<file path="src/rtl/cu_pkg.sv">
// Shared definitions for the multi-cycle RV32I control unit: opcodes, FSM states,
// ALU operation classes, memory size encodings and the decoded control bundle.
package cu_pkg;

  localparam logic [6:0] OP_LUI    = 7'b0110111;
  localparam logic [6:0] OP_AUIPC  = 7'b0010111;
  localparam logic [6:0] OP_JAL    = 7'b1101111;
  localparam logic [6:0] OP_JALR   = 7'b1100111;
  localparam logic [6:0] OP_BRANCH = 7'b1100011;
  localparam logic [6:0] OP_LOAD   = 7'b0000011;
  localparam logic [6:0] OP_STORE  = 7'b0100011;
  localparam logic [6:0] OP_IMM    = 7'b0010011;
  localparam logic [6:0] OP_OP     = 7'b0110011;

  localparam logic [2:0] ALU_ADD  = 3'b000;
  localparam logic [2:0] ALU_BR   = 3'b001;
  localparam logic [2:0] ALU_JAL  = 3'b010;
  localparam logic [2:0] ALU_REG  = 3'b011;
  localparam logic [2:0] ALU_JALR = 3'b100;
  localparam logic [2:0] ALU_IMM  = 3'b101;

  localparam logic [1:0] MEM_BYTE = 2'b00;
  localparam logic [1:0] MEM_HALF = 2'b01;
  localparam logic [1:0] MEM_WORD = 2'b10;
  localparam logic [1:0] MEM_NONE = 2'b11;

  typedef enum logic [2:0] {
    FETCH, DECODE, EXEC, MEM, WB, HALT
  } state_t;

  typedef struct packed {
    logic       brnc;
    logic       mem_t_reg;
    logic       alu_src1;
    logic       alu_src2;
    logic       offset_src;
    logic       jal_act;
    logic       rd_in;
    logic       reg_write;
    logic       is_load;
    logic       is_store;
    logic [2:0] alu_op;
    logic [1:0] mem_r;
    logic [1:0] mem_w;
  } ctrl_t;

  function automatic ctrl_t nop_ctrl();
    ctrl_t c;
    c       = '0;
    c.mem_r = MEM_NONE;
    c.mem_w = MEM_NONE;
    return c;
  endfunction

endpackage

</file>
<file path="src/rtl/cu_decode.sv">
// Combinational opcode/func3 to control-bundle decoder; illegal encodings
// (unknown opcode, undefined load/store func3) come out as a NOP bundle.
import cu_pkg::*;

module cu_decode (
  input  logic [6:0] op,
  input  logic [2:0] func3,
  output ctrl_t      ctrl,
  output logic       illegal
);

  always_comb begin
    ctrl    = nop_ctrl();
    illegal = 1'b0;
    case (op)
      OP_LUI: begin
        ctrl.alu_src1  = 1'b1;
        ctrl.alu_src2  = 1'b1;
        ctrl.rd_in     = 1'b1;
        ctrl.reg_write = 1'b1;
      end
      OP_AUIPC: begin
        ctrl.alu_src2   = 1'b1;
        ctrl.offset_src = 1'b1;
        ctrl.reg_write  = 1'b1;
      end
      OP_JAL: begin
        ctrl.brnc      = 1'b1;
        ctrl.alu_op    = ALU_JAL;
        ctrl.alu_src2  = 1'b1;
        ctrl.jal_act   = 1'b1;
        ctrl.reg_write = 1'b1;
      end
      OP_JALR: begin
        ctrl.brnc      = 1'b1;
        ctrl.alu_op    = ALU_JALR;
        ctrl.alu_src2  = 1'b1;
        ctrl.jal_act   = 1'b1;
        ctrl.reg_write = 1'b1;
      end
      OP_BRANCH: begin
        ctrl.brnc     = 1'b1;
        ctrl.alu_op   = ALU_BR;
        ctrl.alu_src1 = 1'b1;
      end
      OP_LOAD: begin
        ctrl.alu_src1   = 1'b1;
        ctrl.alu_src2   = 1'b1;
        ctrl.offset_src = 1'b1;
        ctrl.mem_t_reg  = 1'b1;
        ctrl.reg_write  = 1'b1;
        ctrl.is_load    = 1'b1;
        case (func3)
          3'b000, 3'b100: ctrl.mem_r = MEM_BYTE;
          3'b001, 3'b101: ctrl.mem_r = MEM_HALF;
          3'b010:         ctrl.mem_r = MEM_WORD;
          default:        illegal    = 1'b1;
        endcase
      end
      OP_STORE: begin
        ctrl.alu_src1   = 1'b1;
        ctrl.alu_src2   = 1'b1;
        ctrl.offset_src = 1'b1;
        ctrl.is_store   = 1'b1;
        case (func3)
          3'b000:  ctrl.mem_w = MEM_BYTE;
          3'b001:  ctrl.mem_w = MEM_HALF;
          3'b010:  ctrl.mem_w = MEM_WORD;
          default: illegal    = 1'b1;
        endcase
      end
      OP_IMM: begin
        ctrl.alu_op    = ALU_IMM;
        ctrl.alu_src1  = 1'b1;
        ctrl.alu_src2  = 1'b1;
        ctrl.reg_write = 1'b1;
      end
      OP_OP: begin
        ctrl.alu_op    = ALU_REG;
        ctrl.alu_src1  = 1'b1;
        ctrl.reg_write = 1'b1;
      end
      default: illegal = 1'b1;
    endcase
    // Replace the whole bundle so a bad func3 never leaves a partial size behind.
    if (illegal) ctrl = nop_ctrl();
  end

endmodule

</file>
<file path="src/rtl/mc_ctrl_unit.sv">
// Multi-cycle RV32I control unit: FETCH/DECODE/EXEC/MEM/WB sequencer with req/ack
// memory handshakes, per-access timeout and instret. Option macro: CU_ILLEGAL_TRAP_EN.
import cu_pkg::*;

module mc_ctrl_unit #(
  parameter int TO_CYC = 16,
  parameter int CNT_W  = 32
) (
  input  logic             clk,
  input  logic             rst,
  input  logic [31:0]      instr,
  output logic             imem_req,
  input  logic             imem_ack,
  output logic             dmem_req,
  input  logic             dmem_ack,
  output logic             ir_we,
  output logic             pc_we,
  output logic             brnc,
  output logic             mem_t_reg,
  output logic             alu_src1,
  output logic             alu_src2,
  output logic             offset_src,
  output logic             jal_act,
  output logic             rd_in,
  output logic             reg_w,
  output logic [1:0]       mem_r,
  output logic [1:0]       mem_w,
  output logic [2:0]       alu_op,
  output logic [CNT_W-1:0] instret,
  output logic             fault
);

  localparam int TW = $clog2(TO_CYC + 1);

  state_t        state, nxt;
  ctrl_t         ctrl_q, dec;
  logic          dec_illegal;
  logic [6:0]    ir_op;
  logic [2:0]    ir_f3;
  logic [TW-1:0] to_cnt;
  logic          to_last, set_fault, run_q, hold;

  logic unused_instr;
  assign unused_instr = ^{instr[31:15], instr[11:7]};

  cu_decode u_dec (
    .op      (ir_op),
    .func3   (ir_f3),
    .ctrl    (dec),
    .illegal (dec_illegal)
  );

`ifndef CU_ILLEGAL_TRAP_EN
  logic unused_illegal;
  assign unused_illegal = dec_illegal;
`endif

  assign brnc       = ctrl_q.brnc;
  assign mem_t_reg  = ctrl_q.mem_t_reg;
  assign alu_src1   = ctrl_q.alu_src1;
  assign alu_src2   = ctrl_q.alu_src2;
  assign offset_src = ctrl_q.offset_src;
  assign jal_act    = ctrl_q.jal_act;
  assign rd_in      = ctrl_q.rd_in;
  assign alu_op     = ctrl_q.alu_op;

  // run_q keeps every strobe low in reset and in the cycle rst deasserts.
  assign hold    = rst | ~run_q;
  assign to_last = (to_cnt == TW'(TO_CYC - 1));

  always_ff @(posedge clk) begin
    if (rst) state <= FETCH;
    else     state <= nxt;
  end

  always_comb begin
    nxt       = state;
    imem_req  = 1'b0;
    dmem_req  = 1'b0;
    ir_we     = 1'b0;
    pc_we     = 1'b0;
    reg_w     = 1'b0;
    mem_r     = MEM_NONE;
    mem_w     = MEM_NONE;
    set_fault = 1'b0;
    if (!hold) begin
      case (state)
        FETCH: begin
          imem_req = 1'b1;
          if (imem_ack) begin
            ir_we = 1'b1;
            nxt   = DECODE;
          end else if (to_last) begin
            nxt       = HALT;
            set_fault = 1'b1;
          end
        end
        DECODE: begin
          nxt = EXEC;
`ifdef CU_ILLEGAL_TRAP_EN
          if (dec_illegal) begin
            nxt       = HALT;
            set_fault = 1'b1;
          end
`endif
        end
        EXEC: nxt = (ctrl_q.is_load || ctrl_q.is_store) ? MEM : WB;
        MEM: begin
          dmem_req = 1'b1;
          mem_r    = ctrl_q.mem_r;
          mem_w    = ctrl_q.mem_w;
          if (dmem_ack) begin
            if (ctrl_q.is_store) begin
              pc_we = 1'b1;
              nxt   = FETCH;
            end else begin
              nxt = WB;
            end
          end else if (to_last) begin
            nxt       = HALT;
            set_fault = 1'b1;
          end
        end
        WB: begin
          pc_we = 1'b1;
          reg_w = ctrl_q.reg_write;
          nxt   = FETCH;
        end
        default: nxt = state;
      endcase
    end
  end

  always_ff @(posedge clk) begin
    if (rst) begin
      run_q   <= 1'b0;
      ir_op   <= '0;
      ir_f3   <= '0;
      ctrl_q  <= nop_ctrl();
      to_cnt  <= '0;
      instret <= '0;
      fault   <= 1'b0;
    end else begin
      run_q <= 1'b1;
      if (ir_we) begin
        ir_op <= instr[6:0];
        ir_f3 <= instr[14:12];
      end
      if (state == DECODE) ctrl_q <= dec;
      if ((imem_req && !imem_ack) || (dmem_req && !dmem_ack)) to_cnt <= to_cnt + TW'(1);
      else                                                     to_cnt <= '0;
      if (pc_we)     instret <= instret + CNT_W'(1);
      if (set_fault) fault   <= 1'b1;
    end
  end

endmodule

</file>
<file path="config.mk">
export PLATFORM = ihp-sg13g2
export DESIGN_NAME = mc_ctrl_unit
export DESIGN_NICKNAME = d
export VERILOG_FILES = /design/src/rtl/cu_pkg.sv /design/src/rtl/cu_decode.sv /design/src/rtl/mc_ctrl_unit.sv
export SDC_FILE = /design/constraint.sdc
export NUM_CORES = 1
export LEC_CHECK = 0
export BUFFER_PORTS_ARGS = -buffer_cell sg13g2_buf_2
export CAP_MARGIN = 20
export CORE_ASPECT_RATIO = 1.4
export CORE_MARGIN = 25
export CORE_UTILIZATION = 55
export DETAILED_ROUTE_END_ITERATION = 8
export PLACE_DENSITY = 0.81
export SLEW_MARGIN = 20
export SYNTH_ARGS = -nofsm -noshare
export SYNTH_HDL_FRONTEND = slang
export SYNTH_HIERARCHICAL = 1
export SYNTH_SLANG_ARGS = --single-unit
</file>
<file path="constraint.sdc">
create_clock -name clk -period 1.56 [get_ports clk]
set_clock_uncertainty 0.15 [all_clocks]
set_input_delay 0.156 -clock clk [delete_from_list [all_inputs] [get_ports clk]]
set_output_delay 0.156 -clock clk [all_outputs]
set_load 0.01 [all_outputs]
</file>
==> impl_metrics.env, run 1 <==
export IMPL_p_leak_nw=264.7
export IMPL_largest_reg_flops=32
export IMPL_p_per_area_nw_per_um2=430.6
export IMPL_drive_above_1_share_pct=17.59
export IMPL_numCtsBuffers=17
export IMPL_cts_tree="built"
export IMPL_wl_metal3_mm=5.345
export IMPL_crit_type="flip-flop to output pin"
export IMPL_crit_arrival_ns=1.21
export IMPL_fmax_mhz=661.1
export IMPL_max_slew_margin_pct=89.22
export IMPL_die_area_sq_um=26870
export IMPL_post_dp_hpwl_mm=10.97
export IMPL_tightest_slew_ns=0.2702
export IMPL_regMostFlops="instret"
export IMPL_die_y_um=184.2
export IMPL_nWellTaps=0
export IMPL_maxCapViolations=0
export IMPL_min_period_ns=1.513
export IMPL_rsz0062_at_grt="true"
export IMPL_core_area_sq_um=12570
export IMPL_finalSetupViolations=0
export IMPL_peakVddDrop_mv=6.188
export IMPL_grt_max_degree=17
export IMPL_n_antenna_cell=0
export IMPL_port_buffers=65
export IMPL_violations="fanout limit"
export IMPL_endpoint_kind="output pin"
export IMPL_path_max_fanout=8
export IMPL_drtIter0Drc=220
export IMPL_h_tree_depth=4
export IMPL_yosys_warnings=4
export IMPL_wl_metal2_mm=8.444
export IMPL_utilization_pct=72.03
export IMPL_outcome="finished with violations"
export IMPL_start_kind="flip-flop"
export IMPL_fin_crit_sh_pct=96.96
export IMPL_areaGrowthSynthToFinish_pct=27.97
export IMPL_clockRootBuffer="buf_4"
export IMPL_grt_pass1_wl_mm=22.95
export IMPL_hold_class="input port to flip-flop"
export IMPL_fp_dieW_um=145.9
export IMPL_reg_largest_list="instret x32, ctrl_q x7, ir_op x7"
export IMPL_num_vias=3765
export IMPL_cts_buffer_depth=2
export IMPL_n_fill_cell=611
export IMPL_synthesis_area_sq_um=7078
export IMPL_drv_fanout=1
export IMPL_totalWireLength_mm=14.65
export IMPL_postPlaceCellArea_sq_um=8246
export IMPL_drv_slew=0
export IMPL_cp_required_ns=1.25
export IMPL_grt_pass1_vias=3621
export IMPL_place_gp_congestion=0.5059
export IMPL_nets=692
export IMPL_cts_clk_slew_worst_paths_ns=0.03
export IMPL_insertion_delay_ns=0.34
export IMPL_hold_viol=0
export IMPL_via_per_inst=5.662
export IMPL_postRouteAntennaNets=0
export IMPL_globalRoute_totalOverflow=0
export IMPL_dr_pass1_iters=4
export IMPL_track_usage_pct=7.513
export IMPL_start_util_pct=56.29
export IMPL_std_cell_rows=35
export IMPL_wl_per_cell_um=22.02
export IMPL_boundaryPins=88
export IMPL_final_cell_area_sq_um=9057
export IMPL_avgSynthCellArea_sq_um=15.32
export IMPL_postSynthCellCount=462
export IMPL_cts_num_sinks=69
export IMPL_drc=0
export IMPL_antenna_found_initial=0
export IMPL_wl_metal4_um=856
-- power by group --
| group | switching [mW] | total (mW) | internal (mW) |
|---|---|---|---|
| registers | 0.0154 | 2.42 | 2.41 |
| clock network | 0.508 | 1.30 | 0.794 |
| logic | 0.102 | 0.175 | 0.0729 |
| total | 0.625 | 3.90 | 3.27 |
-- through the flow --
step / setup TNS [ns] / setup WS, ns / power [mW] / instances / hold WS (ns)
after floorplan: 0 / 0.1693 / 2.544 / 530 / 0.1118
after global placement: 0 / 0.07300 / 2.582 / 616 / 0.1401
after detailed placement: 0 / 0.01282 / 2.586 / 616 / 0.1400
after CTS: 0 / 0.008627 / 3.912 / 658 / 0.05102
after global routing: -0.04395 / -0.02908 / 4.028 / 665 / 0.08107
final: 0 / 0.04737 / 3.900 / 665 / 0.08897
-- routing by layer --
metal | global-route usage (%) | vias up | share of wire (%)
Metal4 | 0.7411 | 0 | 5.8
Metal1 | - | 1984 | -
Metal5 | 0 | - | 0
Metal2 | 21.32 | 1640 | 58
Metal3 | 9.599 | 141 | 36
-- cell type report --
| cell class | count | area (sq um) | share of cell area [%] |
|---|---|---|---|
| clock buffers | 17 | 391.9 | 4.327 |
| multi-input cells | 342 | 3302 | 36.46 |
| repair buffers | 139 | 1310 | 14.46 |
| flip-flops and latches | 69 | 3393 | 37.46 |
| clock inverters | 11 | 59.88 | 0.6611 |
| inverters | 18 | 99.79 | 1.102 |
| tie cells | 69 | 500.8 | 5.529 |
-- cells in the final DEF, fill, tap and decap left out, types with 4 or more instances in the layout --
| cell | n |
|---|---|
| or2_1 | 6 |
| inv_1 | 28 |
| nor2_1 | 21 |
| or4_1 | 4 |
| a21oi_1 | 60 |
| nor3_1 | 9 |
| nor4_2 | 4 |
| and2_1 | 6 |
| nand3b_1 | 5 |
| nor2b_1 | 9 |
| nor4_1 | 5 |
| nand3_1 | 20 |
| xnor2_1 | 4 |
| nand4_1 | 12 |
| buf_8 | 19 |
| o21ai_1 | 37 |
| dlygate4sd3_1 | 12 |
| buf_1 | 51 |
| a22oi_1 | 4 |
| mux2_1 | 6 |
| tiehi | 69 |
| dfrbpq_2 | 7 |
| or3_1 | 22 |
| dfrbpq_1 | 62 |
| buf_2 | 71 |
| nand2_1 | 77 |
| nand2b_1 | 11 |
-- critical path: stages (launching register included) --
cell and delay (ns):
dfrbpq_2 0.21, nor2b_2 0.15, nand4_1 0.15, buf_2 0.13, inv_2 0.06, buf_8 0.09
buf_2 0.08
-- timing repair --
action	in CTS	in global routing
hold buffers	12	0
pin swaps	1	10
endpoints found under the hold margin	14	0
resized for setup	8	15
cloned	0	0
endpoints found under the setup margin	8	17
setup buffers	2	7
-- worst paths after layout --
kind               start           to  slack (ns)  depth (start not counted)
max                run_q        ir_we        0.05                          6
min             imem_ack     ir_f3[2]        0.09                          6
max reg2reg  instret[21]  instret[28]        0.08                          7
min reg2reg    ctrl_q[9]    ctrl_q[9]        0.15                          2
(Power assumes the default switching activity.)
==> run 2: changes to the inputs <==
==> constraint.sdc (replaced) <==
create_clock -name clk -period 1.56 [get_ports clk]
set_clock_uncertainty 0.15 [all_clocks]
set_input_delay 0.39 -clock clk [delete_from_list [all_inputs] [get_ports clk]]
set_output_delay 0.39 -clock clk [all_outputs]
set_load 0.01 [all_outputs]
==> run 2 against run 1 <==
First-iteration DRC count up 6.8%. Clock-buffer cell count did not move. Global-route usage decreased by 0.14 points. Cell count increased by 0.60%. The run ends with fanout limit, setup timing unresolved. Flip-flop and latch count stayed put. Utilization down 0.22 points. Non-clock buffer count rose by 4. Power shrank 0.23%.
==> impl_metrics.env, run 2 (synthesis results as in run 1) <==
export IMPL_outcome="finished with violations"
export IMPL_violations="fanout limit, setup timing"
export IMPL_p_leak_nw=267.2
export IMPL_grt_pass1_vias=3598
export IMPL_p_total_mw=3.891
export IMPL_rsz0062_at_grt="true"
export IMPL_fmax_mhz=612.9
export IMPL_final_common_cell="nand2_1"
export IMPL_areaGrowthSynthToFinish_pct=27.58
export IMPL_die_area_sq_um=26870
export IMPL_rr_worst_depth=5
export IMPL_cts_buffer_depth=2
export IMPL_setup_ws_ns=-0.07165
export IMPL_path_max_fanout=6
export IMPL_drtIter0Drc=235
export IMPL_min_period_ns=1.632
export IMPL_maxCapViolations=0
export IMPL_utilization_pct=71.82
export IMPL_drive_above_1_share_pct=18.09
export IMPL_whs_ns=0.08004
export IMPL_globalRoute_totalOverflow=0
export IMPL_num_vias=3840
export IMPL_cp_required_ns=1.02
export IMPL_postRouteAntennaNets=0
export IMPL_reg_largest_list="instret x32, ctrl_q x7, ir_op x7"
export IMPL_hold_viol=0
export IMPL_final_cell_area_sq_um=9030
export IMPL_p_per_area_nw_per_um2=430.9
export IMPL_numCtsBuffers=17
export IMPL_totalWireLength_mm=14.62
export IMPL_postPlaceCellArea_sq_um=8314
export IMPL_cts_num_sinks=69
export IMPL_cts_clk_slew_worst_paths_ns=0.03
export IMPL_hold_buffers=0
export IMPL_drv_slew=0
export IMPL_dr_pass1_iters=5
export IMPL_wl_per_cell_um=21.86
export IMPL_nets=696
export IMPL_endpoint_kind="output pin"
export IMPL_largest_reg_flops=32
export IMPL_regMostFlops="instret"
export IMPL_fin_crit_sh_pct=104.6
export IMPL_boundaryPins=88
export IMPL_max_slew_margin_pct=89.20
export IMPL_fp_dieW_um=145.9
export IMPL_post_dp_hpwl_mm=11.24
export IMPL_r2r_end="instret[31]"
export IMPL_hold_start="instr[3]"
export IMPL_n_antenna_cell=0
export IMPL_crit_arrival_ns=1.09
export IMPL_via_per_inst=5.740
export IMPL_insertion_delay_ns=0.33
export IMPL_whs_endpoint="ir_op[3]"
export IMPL_cts_tree="built"
export IMPL_track_usage_pct=7.375
export IMPL_drc=0
export IMPL_peakVddDrop_mv=8.215
export IMPL_final_cell_mix="nand2_1 (77), buf_2 (72), tiehi (69)"
export IMPL_crit_type="flip-flop to output pin"
export IMPL_die_y_um=184.2
export IMPL_tightest_slew_ns=0.2708
export IMPL_finalSetupViolations=7
export IMPL_place_gp_congestion=0.5047
export IMPL_reg2reg_setup_slack_ns=0.07
export IMPL_grt_pass1_wl_mm=22.55
export IMPL_antenna_found_initial=0
export IMPL_start_kind="flip-flop"
export IMPL_clockRootBuffer="buf_4"
export IMPL_grt_max_degree=17
export IMPL_drv_fanout=1
export IMPL_h_tree_depth=4
export IMPL_r2r_start="instret[10]"
export IMPL_nWellTaps=0
export IMPL_port_buffers=65
export IMPL_hold_class="input port to flip-flop"
export IMPL_core_area_sq_um=12570
export IMPL_min_path_cells=3
export IMPL_start_util_pct=56.29
export IMPL_std_cell_rows=35
-- run 2: changes by cell type in the layout (fill, tap and decap cells not counted), sizes merged --
cell	previous run	this run
dlygate4sd3	12	0
buf	144	160
-- run 2: worst max-delay path by stage --
stage | start | to | cells past startpoint
final | state[0] | mem_r[1] | 5
after detailed placement | rst | instret[13] | 8
after floorplan | rst | mem_r[0] | 5
after global placement | rst | instret[13] | 8
after global routing | state[0] | mem_w[0] | 5
after CTS | state[0] | mem_r[1] | 5
-- run 2: metal layers --
metal   global-route usage (%)  up-vias  wire [um]
Metal1                       -     1993          -
Metal2                   21.29     1713       8682
Metal3                   9.703      132       5316
Metal4                       0        2        618
Metal5                       0        -          5
-- run 2: power by group --
part | internal, mW | switching, mW
combinational | 0.0670 | 0.104
sequential | 2.41 | 0.0145
clock | 0.793 | 0.504
-- run 2: repair_timing --
item	in CTS	in global routing
resized for setup	16	15
pin swaps	2	8
setup buffers	5	16
endpoints found under the setup margin	9	14
-- run 2: per-stage QoR --
| step | TNS (ns) | cells | setup WS (ns) |
|---|---|---|---|
| 5_1_grt | -1.030 | 669 | -0.1569 |
| 3_5_place_dp | -0.7750 | 623 | -0.09403 |
| 4_1_cts | -0.4579 | 656 | -0.07544 |
| 3_3_place_gp | -0.1197 | 623 | -0.02919 |
| 6_report | -0.3987 | 669 | -0.07165 |
| 2_1_floorplan | 0 | 530 | 0.03561 |
-- run 2: cell type report --
class,count,area [sq um]
Clock inverter,11,59.88
Tie cell,69,500.8
Inverter,18,105.2
Sequential cell,69,3387
Clock buffer,17,391.9
Timing Repair Buffer,143,1279
Fill cell,612,3544
Multi-Input combinational cell,342,3306
-- run 2: critical path, cell delays in order, from the launching register on --
cell,delay [ns]
dfrbpq_2,0.20
nor2b_2,0.12
buf_2,0.09
and3_2,0.18
nand2b_1,0.07
buf_2,0.09
